## config.mk

```make
export PLATFORM = ihp-sg13g2
export DESIGN_NAME = plab4_net_router_output_ctrl_arbiter_tp
export DESIGN_NICKNAME = d
export VERILOG_FILES = /design/src/rtl/plab4_net_router_output_ctrl_arbiter_tp.sv
export SDC_FILE = /design/constraint.sdc
export NUM_CORES = 1
export LEC_CHECK = 0
export BUFFER_PORTS_ARGS = -buffer_cell sg13g2_buf_2
export CAP_MARGIN = 5
export CORE_AREA = 30 30 93 96
export DETAILED_ROUTE_END_ITERATION = 12
export DIE_AREA = 0 0 123 126
export HOLD_SLACK_MARGIN = 0.05
export PLACE_DENSITY = 0.66
export SKIP_LAST_GASP = 1
export SLEW_MARGIN = 20
export SYNTH_ARGS = -nofsm -noshare
export SYNTH_HDL_FRONTEND = slang
export SYNTH_SLANG_ARGS = --single-unit
```

## constraint.sdc

```tcl
create_clock -name clk -period 3.1 [get_ports clk]
set_input_delay 0.465 -clock clk [delete_from_list [all_inputs] [get_ports clk]]
set_output_delay 0.465 -clock clk [all_outputs]
set_load 0.005 [all_outputs]
```

## src/rtl/plab4_net_router_output_ctrl_arbiter_tp.sv

```systemverilog
// Output-port arbiter with a time-division domain schedule (D0/D1) and per-domain round-robin.
// Optional guard cycle at the end of each slot: define PLAB4_NET_OUTPUT_CTRL_GUARD_EN.
module plab4_net_router_output_ctrl_arbiter_tp #(
    parameter  int p_slot_cycles = 8,
    parameter  int p_num_reqs    = 3,
    localparam int c_slot_nbits  = $clog2(p_slot_cycles)
) (
    input  logic                  clk,
    input  logic                  reset,
    input  logic [p_num_reqs-1:0] reqs_d0,
    input  logic [p_num_reqs-1:0] reqs_d1,
    output logic [p_num_reqs-1:0] grants_d0,
    output logic [p_num_reqs-1:0] grants_d1,
    output logic                  out_val_d0,
    output logic                  out_val_d1,
    input  logic                  out_rdy_d0,
    input  logic                  out_rdy_d1,
    output logic [1:0]            sel,
    output logic                  domain
);

    localparam logic [c_slot_nbits-1:0] c_slot_last = c_slot_nbits'(p_slot_cycles - 1);

    logic [c_slot_nbits-1:0]   slot_cnt_q, slot_cnt_d;
    logic                      domain_q, domain_d;
    logic [p_num_reqs-1:0]     prio_d0_q, prio_d0_d;
    logic [p_num_reqs-1:0]     prio_d1_q, prio_d1_d;
    logic [1:0]                sel_q, sel_d;

    logic                      slot_last;
    logic                      guard;
    logic [p_num_reqs-1:0]     act_reqs;
    logic [p_num_reqs-1:0]     act_prio;
    logic                      act_rdy;
    logic                      grant_en;
    logic [2*p_num_reqs-1:0]   reqs_dbl;
    logic [2*p_num_reqs-1:0]   prio_dbl;
    logic [2*p_num_reqs-1:0]   grant_dbl;
    logic [p_num_reqs-1:0]     act_grant;
    logic [p_num_reqs-1:0]     grant_rot;
    logic [1:0]                sel_enc;

    // The schedule depends only on time, never on traffic.
    assign slot_last  = (slot_cnt_q == c_slot_last);
    assign slot_cnt_d = slot_last ? '0 : slot_cnt_q + c_slot_nbits'(1);
    assign domain_d   = domain_q ^ slot_last;

`ifdef PLAB4_NET_OUTPUT_CTRL_GUARD_EN
    assign guard = slot_last;
`else
    assign guard = 1'b0;
`endif

    assign act_reqs = domain_q ? reqs_d1    : reqs_d0;
    assign act_rdy  = domain_q ? out_rdy_d1 : out_rdy_d0;
    assign act_prio = domain_q ? prio_d1_q  : prio_d0_q;
    // Reset is folded in so grants drop the instant reset asserts.
    assign grant_en = reset && act_rdy && (|act_reqs) && !guard;

    // Doubled-vector trick: first set request at or after the one-hot pointer, with wrap.
    assign reqs_dbl  = {act_reqs, act_reqs};
    assign prio_dbl  = {{p_num_reqs{1'b0}}, act_prio};
    assign grant_dbl = reqs_dbl & ~(reqs_dbl - prio_dbl);
    assign act_grant = grant_en ? (grant_dbl[2*p_num_reqs-1:p_num_reqs] | grant_dbl[p_num_reqs-1:0])
                                : '0;
    assign grant_rot = {act_grant[p_num_reqs-2:0], act_grant[p_num_reqs-1]};

    assign grants_d0  = domain_q ? '0 : act_grant;
    assign grants_d1  = domain_q ? act_grant : '0;
    assign out_val_d0 = |grants_d0;
    assign out_val_d1 = |grants_d1;

    always_comb begin
        sel_enc = 2'd0;
        for (int i = 0; i < p_num_reqs; i++) begin
            if (act_grant[i]) sel_enc = 2'(i);
        end
    end

    // sel keeps its last value between grants so it never reveals the schedule.
    assign sel    = grant_en ? sel_enc : sel_q;
    assign sel_d  = sel;
    assign domain = domain_q;

    assign prio_d0_d = (grant_en && !domain_q) ? grant_rot : prio_d0_q;
    assign prio_d1_d = (grant_en &&  domain_q) ? grant_rot : prio_d1_q;

    always_ff @(posedge clk or negedge reset) begin
        if (!reset) begin
            slot_cnt_q <= '0;
            domain_q   <= 1'b0;
            prio_d0_q  <= p_num_reqs'(1);
            prio_d1_q  <= p_num_reqs'(1);
            sel_q      <= 2'd0;
        end else begin
            slot_cnt_q <= slot_cnt_d;
            domain_q   <= domain_d;
            prio_d0_q  <= prio_d0_d;
            prio_d1_q  <= prio_d1_d;
            sel_q      <= sel_d;
        end
    end

endmodule

```

==> flow_metrics.env, run 1 <==
export IMPL_status="finished clean"
export IMPL_finalPower_mw=0.425
export IMPL_synth_area_sq_um=1740
export IMPL_post_cts_setup_buffer_count=0
export IMPL_drc=0
export IMPL_critPathRequiredTime_ns=2.63
export IMPL_clkTransAtPathRegs_ns=0.07
export IMPL_initial_core_util_pct=43.4
export IMPL_synth_compound_area_share_pct=13.5
export IMPL_postCtsHoldBufs=0
export IMPL_max_stage_delay_ns=0.26
export IMPL_grt_pass1_vias=971
export IMPL_setup_tns_ns=0
export IMPL_pre_cts_slack_ns=1.12
export IMPL_end_kind="output pin"
export IMPL_core_area_sq_um=4010
export IMPL_fin_crit_sh_pct=67.4
export IMPL_n_fill_cell=262
export IMPL_syn_area_per_cell_sq_um=14.2
export IMPL_root_buffer="buf_2"
export IMPL_grt_max_degree=9
export IMPL_path_buf_inv=3
export IMPL_crit_fanout=8
export IMPL_seqCellArea_sq_um=588
export IMPL_synth_xor_area_share_pct=5.83
export IMPL_path_class="register to output pin"
export IMPL_grt_antenna_before_repair=0
export IMPL_drv_cap=0
export IMPL_row_count=17
export IMPL_area_growth_pct=11.4
export IMPL_drtIter0Drc=59
export IMPL_synth_area_leader_cell="dfrbpq_1"
export IMPL_final_nets=162
export IMPL_grt_overflow=0
export IMPL_slew_headroom_pct=85.9
export IMPL_hp_class="register to register"
export IMPL_io_buffers=20
export IMPL_cts_sinks=12
export IMPL_worst_pin_slew_ns=0.353
export IMPL_synth_mux_area_share_pct=5.21
export IMPL_dieArea_sq_um=15500
export IMPL_critical_path_top_delay_family="simple AND/OR/NAND/NOR gates"
export IMPL_cts_tree="built"
export IMPL_peakVddDrop_v=0.00214
export IMPL_ys_warn_count=1
export IMPL_synth_comb_area_leader="simple AND/OR/NAND/NOR gates"
export IMPL_ys_ff_latch=12
export IMPL_drv_fanout=0
export IMPL_htreeDepth=1
export IMPL_synth_nets=133
export IMPL_cts_resized=0
export IMPL_multi_input_area_sq_um=1030
export IMPL_path_cells="buf_1 > buf_1 > nand3_1 > a21o_1 > nor2_1 > nand4_1 > nand4_1 > buf_2"
export IMPL_dp_hpwl_microns=3220
export IMPL_cts_made_buffers=3
export IMPL_cp_arrival_ns=1.62
export IMPL_finClkSkew_ns=0.00812
export IMPL_synth_top_area_share_pct=33.8
export IMPL_pwr_density_cell_nw_per_um2=219
export IMPL_netlist_instances=123
export IMPL_fin_crit_ns=2.09
export IMPL_netlist_top_cells_area="dfrbpq_1 (34%), nand3_1 (6.8%), o21ai_1 (5.7%)"
export IMPL_first_pass_iters=4
export IMPL_vias_per_cell=6.53
export IMPL_clock_latency_ns=0.17
export IMPL_synth_cell_types=29
export IMPL_clk_path_buf_depth=2
export IMPL_synth_simple_area_share_pct=34.7
export IMPL_die_w_microns=123
export IMPL_globalRouteTotalUtil_pct=3.50
export IMPL_die_height_microns=126
export IMPL_ys_seq_area_share_pct=33.8
export IMPL_start_kind="register"
export IMPL_routedWlPerCell_microns=25.9
export IMPL_taps=0
export IMPL_place_congestion=0.491
export IMPL_drive_above_1_share_pct=18.0
export IMPL_vias=980
export IMPL_timing_final_ws_setup_ns=1.01
export IMPL_antenna_cells=0
export IMPL_leakagePower_nw=135
export IMPL_rsz0062_at_grt="false"
export IMPL_setup_viol=0
export IMPL_max_freq_mhz=479
export IMPL_drv_slew=0
export IMPL_grt_pass1_wl_microns=6210
export IMPL_drt_wl_total_microns=3880
export IMPL_hold_violations=0
export IMPL_crit_slowest_cell="nand4_1"
export IMPL_ant_nets=0
export IMPL_ios=21
## stage by stage
stage	hold WS, ns	cell area, sq um	std cells	util [%]
floorplan	0.259	1740	123	-
global placement	0.271	1910	147	47.7
detailed placement	0.276	1910	147	47.7
CTS	0.298	1940	150	48.4
global route	0.316	1940	150	48.4
finish	0.295	1940	150	48.4
## logic make-up after synthesis
| logic type | Yosys count |
|---|---|
| XOR/XNOR | 7 |
| AO/OA/AOI/OAI | 23 |
| multiplexers | 5 |
| buffers and inverters | 14 |
| AND/OR/NAND/NOR | 62 |
| flip-flops | 12 |
## layout make-up
class,count,area share (%)
Clock buffer,3,1.40
Timing Repair Buffer,26,11.6
Sequential cell,12,30.3
Inverter,12,3.46
Multi-Input combinational cell,97,53.2
## path summary, 6_finish.rpt
path | start | end | slack (ns) | cells after the start
hold reg to reg | slot_cnt_q[2] | slot_cnt_q[2] | 0.30 | 1
setup / recovery | domain | out_val_d1 | 1.01 | 8
hold / removal | slot_cnt_q[2] | slot_cnt_q[2] | 0.30 | 1
max in group asynchronous | reset | sel_q[0] | 2.17 | 3
min in group asynchronous | reset | prio_d1_q[1] | 0.51 | 1
setup reg to reg | domain | prio_d1_q[0] | 1.60 | 7
## cell usage in the layout, fill, tap and decap left out, drive strengths merged, types with 6 or more instances in the layout
master  count
o21ai      11
nand4       8
nand2       7
a21oi       6
dfrbpq     12
nor2        7
inv        12
buf        29
nand3      13
## Yosys cell counts, drive strengths merged
| library cell | number |
|---|---|
| nand3 | 13 |
| dfrbpq | 12 |
| inv | 12 |
| o21ai | 11 |
| nand4 | 8 |
| nand2 | 7 |
| nor2 | 7 |
| a21oi | 6 |
| and3 | 5 |
| mux2 | 5 |
| nor3 | 5 |
| and2 | 4 |
| xnor2 | 4 |
| nand3b | 3 |
| or3 | 3 |
| xor2 | 3 |
| a21o | 2 |
| a221oi | 2 |
| a22oi | 2 |
| buf | 2 |
| nand2b | 2 |
| nor2b | 2 |
| or2 | 2 |
| nor4 | 1 |
## state kept, by name, indices dropped and copies added, names as in the netlist
signal      cells
domain          1
sel_q           2
prio_d1_q       3
prio_d0_q       3
slot_cnt_q      3
## power by group
part | internal [mW] | switching [mW]
Combinational | 0.0555 | 0.0571
Clock | 0.0194 | 0.0317
Sequential | 0.240 | 0.0211
## routing by layer
layer   wire, microns  GRT usage [%]  up-vias
Metal1              -              -      503
Metal2           2210           9.59      451
Metal3           1580           5.02       26
Metal4             91              0        0
Metal5              0              0        -
Power figures use the tool's default switching activity.
==> run 2: changes to the inputs <==
clock period = 2.07 ns   (was 3.1 ns; I/O delays follow)
==> run 2 against run 1 <==
Net effect:
- clock power up 48%
- flip-flop and latch count unchanged
- worst setup slack worse by 0.74 ns
- clock-buffer cell count unchanged
- critical path type unchanged
- critical endpoint is now out_val_d0
- largest cell class unchanged
==> flow_metrics.env, run 2 (synthesis gave the netlist of run 1 again) <==
export IMPL_drc=0
export IMPL_first_pass_iters=4
export IMPL_setup_tns_ns=0
export IMPL_cp_arrival_ns=1.48
export IMPL_initial_core_util_pct=43.4
export IMPL_io_buffers=20
export IMPL_critPathRequiredTime_ns=1.76
export IMPL_root_buffer="buf_2"
export IMPL_grt_overflow=0
export IMPL_seqCellArea_sq_um=588
export IMPL_clk_path_buf_depth=2
export IMPL_peakVddDrop_v=0.00305
export IMPL_hold_violations=0
export IMPL_ant_nets=0
export IMPL_r2r_start="domain"
export IMPL_routedWlPerCell_microns=26.4
export IMPL_taps=0
export IMPL_hold_path_end="slot_cnt_q[2]"
export IMPL_drv_cap=0
export IMPL_rsz0062_at_grt="false"
export IMPL_clkTransAtPathRegs_ns=0.07
export IMPL_layout_cells_most_common="buf_2"
export IMPL_core_area_sq_um=4010
export IMPL_dp_hpwl_microns=3320
export IMPL_drv_fanout=0
export IMPL_setup_viol=0
export IMPL_end_kind="output pin"
export IMPL_drive_above_1_share_pct=17.9
export IMPL_hp_class="register to register"
export IMPL_postCtsHoldBufs=0
export IMPL_vias_per_cell=6.50
export IMPL_die_w_microns=123
export IMPL_grt_max_degree=9
export IMPL_finClkSkew_ns=0.00295
export IMPL_regToRegSetupSlack_ns=0.72
export IMPL_cts_made_buffers=3
export IMPL_slew_headroom_pct=89.7
export IMPL_post_cts_setup_buffer_count=0
export IMPL_leakagePower_nw=133
export IMPL_pwr_density_cell_nw_per_um2=327
export IMPL_area_growth_pct=11.8
export IMPL_finalPower_mw=0.636
export IMPL_drv_slew=0
export IMPL_drt_wl_total_microns=3990
export IMPL_drtIter0Drc=78
export IMPL_worst_pin_slew_ns=0.257
export IMPL_cts_resized=0
export IMPL_start_kind="register"
export IMPL_fin_crit_ns=1.79
export IMPL_reg2reg_depth=6
export IMPL_htreeDepth=1
export IMPL_fin_crit_sh_pct=86.6
export IMPL_reg_top3="prio_d0_q x3, prio_d1_q x3, slot_cnt_q x3"
export IMPL_grt_pass1_vias=1000
export IMPL_clock_latency_ns=0.17
export IMPL_crit_fanout=8
export IMPL_worstReg2RegEnd="prio_d1_q[0]"
export IMPL_ios=21
export IMPL_final_nets=163
export IMPL_globalRouteTotalUtil_pct=3.60
export IMPL_grt_antenna_before_repair=0
export IMPL_antenna_cells=0
export IMPL_place_congestion=0.491
export IMPL_whs_path_depth=1
export IMPL_vias=981
export IMPL_status="finished clean"
export IMPL_mostFrequentLayoutCells="buf_2 (23), nand3_1 (13), dfrbpq_1 (12)"
export IMPL_max_freq_mhz=558
export IMPL_path_class="register to output pin"
export IMPL_cts_sinks=12
export IMPL_grt_pass1_wl_microns=6410
export IMPL_die_height_microns=126
export IMPL_hp_start="slot_cnt_q[2]"
export IMPL_multi_input_area_sq_um=1030
export IMPL_dieArea_sq_um=15500
export IMPL_row_count=17
export IMPL_cts_tree="built"
export IMPL_n_fill_cell=260
run 2: cell types whose count changed in the layout (fill, tap and decap cells not counted), sizes merged:
cell	before	now
buf	29	30
run 2: metrics by stage:
step / cells / hold slack, ns / cell area (sq um) / utilization [%] / worst slack (ns)
global placement: 148 / 0.272 / 1920 / 47.9 / 0.440
floorplan: 123 / 0.259 / 1740 / - / 0.750
finish: 151 / 0.295 / 1950 / 48.6 / 0.276
detailed placement: 148 / 0.277 / 1920 / 47.9 / 0.427
global route: 151 / 0.308 / 1950 / 48.6 / 0.131
CTS: 151 / 0.299 / 1950 / 48.6 / 0.295
run 2: worst max-delay path: stages (launching register included):
cell and delay (ns):
dfrbpq_1 0.29, buf_1 0.20, nand3_1 0.12, a21o_1 0.13, nor2_1 0.16, nand4_1 0.22
nand4_1 0.10, buf_2 0.10
run 2: final cells by class:
class,count,share of cell area [%]
Clock buffer,3,1.40
Timing Repair Buffer,27,11.9
Sequential cell,12,30.2
Multi-Input combinational cell,97,53.0
Inverter,12,3.45
run 2: report_power, final:
part | internal, mW | total [mW] | switching, mW
combinational | 0.0835 | 0.170 | 0.0862
clock | 0.0291 | 0.0759 | 0.0467
sequential | 0.359 | 0.390 | 0.0309
run 2: per-layer routing:
layer   up-vias  track usage [%]  wire length (microns)  share of wire, %
Metal3       29             5.25                   1640                41
Metal4        0                0                    151               3.8
Metal5        -                0                      0                 0
Metal2      445             9.74                   2200                55
Metal1      507                -                      -                 -
run 2: worst max path at each step:
stage | cells past startpoint | slack, ns | endpoint | startpoint
after global routing | 7 | 0.13 | out_val_d0 | domain
after floorplan | 6 | 0.75 | sel[0] | domain
after global placement | 7 | 0.44 | sel[0] | reqs_d0[2]
after CTS | 7 | 0.30 | out_val_d0 | domain
after detailed placement | 7 | 0.43 | sel[0] | reqs_d0[2]
final | 7 | 0.28 | out_val_d0 | domain
==> run 3: changes to the inputs <==
ABC_AREA = 1   (was unset)
GPL_TIMING_DRIVEN = 0   (was unset)
PLACE_DENSITY = unset   (was 0.66)
==> run 3 against run 2 <==
Net effect:
- die area unchanged
- core utilization is 4.4 points lower
- global-route usage shrank 0.93 points
- power shrank 22%
- clock power down 0.8%
- design area decreased by 9.0%
- area after synthesis decreased by 13%
- combinational power is 50% lower
- flip-flop and latch count stayed put
- worst setup slack got worse by 0.073 ns
- maximum frequency is 3.9% lower
- first-iteration DRC count shrank 79%
- critical path type unchanged
- largest cell class unchanged
==> flow_metrics.env, run 3 <==
export IMPL_status="finished clean"
export IMPL_drtIter0Drc=16
export IMPL_netlist_instances=107
export IMPL_synth_compound_area_share_pct=5.84
export IMPL_ios=21
export IMPL_finalPower_mw=0.496
export IMPL_vias=704
export IMPL_first_pass_iters=4
export IMPL_synth_cell_types=21
export IMPL_drv_fanout=0
export IMPL_globalRouteTotalUtil_pct=2.67
export IMPL_syn_area_per_cell_sq_um=14.2
export IMPL_clkTransAtPathRegs_ns=0.06
export IMPL_ys_ff_latch=12
export IMPL_vias_per_cell=5.21
export IMPL_ant_nets=0
export IMPL_io_buffers=20
export IMPL_clock_latency_ns=0.17
export IMPL_drive_above_1_share_pct=36.3
export IMPL_place_area_sq_um=1730
export IMPL_initial_core_util_pct=38.0
export IMPL_row_count=17
export IMPL_drc=0
export IMPL_ys_warn_count=1
export IMPL_final_cell_area_sq_um=1770
export IMPL_final_nets=147
export IMPL_seqCellArea_sq_um=588
export IMPL_p_clk_share_pct=15.2
export IMPL_max_freq_mhz=536
export IMPL_dieArea_sq_um=15500
export IMPL_die_height_microns=126
export IMPL_synth_most_common_cell="nand2_1"
export IMPL_postCtsHoldBufs=0
export IMPL_synth_area_leader_cell="dfrbpq_1"
export IMPL_core_area_sq_um=4010
export IMPL_multi_input_area_sq_um=749
export IMPL_hp_class="register to register"
export IMPL_sw_frac_of_total_pct=19.4
export IMPL_slew_headroom_pct=91.3
export IMPL_synth_common_cells="nand2_1 (25), dfrbpq_1 (12), inv_1 (11)"
export IMPL_critPathRequiredTime_ns=1.76
export IMPL_finClkSkew_ns=0.00568
export IMPL_gr_usage_metal3_pct=3.22
export IMPL_fin_crit_sh_pct=90.2
export IMPL_grt_max_degree=9
export IMPL_end_kind="output pin"
export IMPL_crit_fanout=8
export IMPL_metal2_usage_pct=8.13
export IMPL_synth_top_area_share_pct=38.6
export IMPL_reg_top3="prio_d0_q x3, prio_d1_q x3, slot_cnt_q x3"
export IMPL_hold_violations=0
export IMPL_routedWlPerCell_microns=21.6
export IMPL_pwr_density_cell_nw_per_um2=280
export IMPL_synth_nets=117
export IMPL_n_fill_cell=264
export IMPL_dp_hpwl_microns=2460
export IMPL_grt_pass1_wl_microns=4610
export IMPL_synth_xor_area_share_pct=3.81
export IMPL_leakagePower_nw=147
export IMPL_comb_power_share_pct=17.1
export IMPL_ys_seq_area_share_pct=38.6
export IMPL_area_growth_pct=16.3
export IMPL_antenna_cells=0
export IMPL_netlist_top_cells_area="dfrbpq_1 (39%), nand2_1 (12%), nand2_2 (7.2%)"
export IMPL_drv_slew=0
export IMPL_synth_comb_area_leader="simple AND/OR/NAND/NOR gates"
export IMPL_fin_crit_ns=1.87
export IMPL_cts_sinks=12
export IMPL_p_int_mw=0.400
export IMPL_cts_made_buffers=3
export IMPL_drt_wl_total_microns=2920
export IMPL_synth_simple_area_share_pct=39.6
export IMPL_rsz0062_at_grt="false"
export IMPL_peakVddDrop_v=0.00509
export IMPL_seqPwrFrac_pct=67.7
export IMPL_worst_pin_slew_ns=0.217
export IMPL_grt_pass1_vias=748
export IMPL_global_route_peak_usage_layer="Metal2"
export IMPL_place_congestion=0.484
export IMPL_synth_mux_area_share_pct=0
export IMPL_fin_hold_ws_ns=0.292
export IMPL_metal4_usage_pct=0
export IMPL_start_kind="register"
export IMPL_taps=0
export IMPL_setup_viol=0
export IMPL_htreeDepth=1
export IMPL_setup_tns_ns=0
export IMPL_path_class="register to output pin"
export IMPL_switchingPower_mw=0.0964
export IMPL_drv_cap=0
export IMPL_grt_overflow=0
export IMPL_die_w_microns=123
export IMPL_root_buffer="buf_2"
export IMPL_synth_area_sq_um=1520
export IMPL_cts_tree="built"
export IMPL_dp_cells=131
export IMPL_synth_top_flop_cell="dfrbpq_1"
export IMPL_clk_path_buf_depth=2
export IMPL_grt_antenna_before_repair=0
export IMPL_mostFrequentLayoutCells="nand2_1 (25), buf_2 (25), dfrbpq_1 (12)"
export IMPL_cp_arrival_ns=1.56
export IMPL_finalNonFillerCells=135
-- run 3: layout make-up --
| class | count | share of cell area, % |
|---|---|---|
| Buffer | 3 | 6.45 |
| Clock buffer | 3 | 1.54 |
| Inverter | 12 | 4.00 |
| Multi-Input combinational cell | 80 | 42.3 |
| Sequential cell | 12 | 33.2 |
| Timing Repair Buffer | 25 | 12.5 |
-- run 3: power by group through the flow --
stage,combinational [mW],sequential [mW],clock [mW]
5_1_grt,0.0951,0.336,0.0855
3_3_place_gp,0.0825,0.341,0
3_5_place_dp,0.0851,0.341,0
4_1_cts,0.0859,0.336,0.0764
6_report,0.0849,0.336,0.0753
2_1_floorplan,0.0574,0.341,0
-- run 3: kinds of logic after synthesis --
logic type      Yosys count
compound gates            9
xor+xnor                  4
simple gates             67
buf+inv                  15
flops                    12
-- run 3: repair_timing --
item | CTS | global route
gates resized for setup | 0 | 2
setup buffers | 0 | 1
endpoints found under the setup margin | 0 | 5
hold endpoints to repair | 0 | 0
-- run 3: per-stage QoR --
step           setup slack [ns]  util [%]
2_1_floorplan             0.708         -
3_3_place_gp              0.511      42.5
3_5_place_dp              0.304      43.2
4_1_cts                  0.0969      43.9
5_1_grt                  0.0317      44.2
6_report                  0.203      44.2
-- run 3: layer usage --
layer,wire length (microns),share of wire [%]
Metal4,57,2.0
Metal5,0,0
Metal2,1850,63
Metal3,1020,35
-- run 3: path summary, 6_finish.rpt --
check	start	end	slack (ns)	cells after the start
max in group asynchronous	reset	prio_d0_q[1]	1.50	2
setup / recovery	domain	sel[0]	0.20	16
hold reg to reg	slot_cnt_q[2]	slot_cnt_q[2]	0.29	2
min in group asynchronous	reset	prio_d0_q[0]	0.46	2
setup reg to reg	domain	prio_d1_q[0]	0.57	12
hold / removal	slot_cnt_q[2]	slot_cnt_q[2]	0.29	2
-- run 3: worst max-delay path: stages, from the launching register on --
cell and delay, ns:
dfrbpq_1 0.23, buf_16 0.10, inv_4 0.03, buf_8 0.06
buf_2 0.12, nand2_1 0.07, nand2_1 0.07, nand2_1 0.07
nand2_1 0.06, nand2_2 0.07, nand2_2 0.05, nand4_1 0.11
nand2_2 0.07, nand2_2 0.09, nand2b_1 0.06, nand2_1 0.06
buf_2 0.09
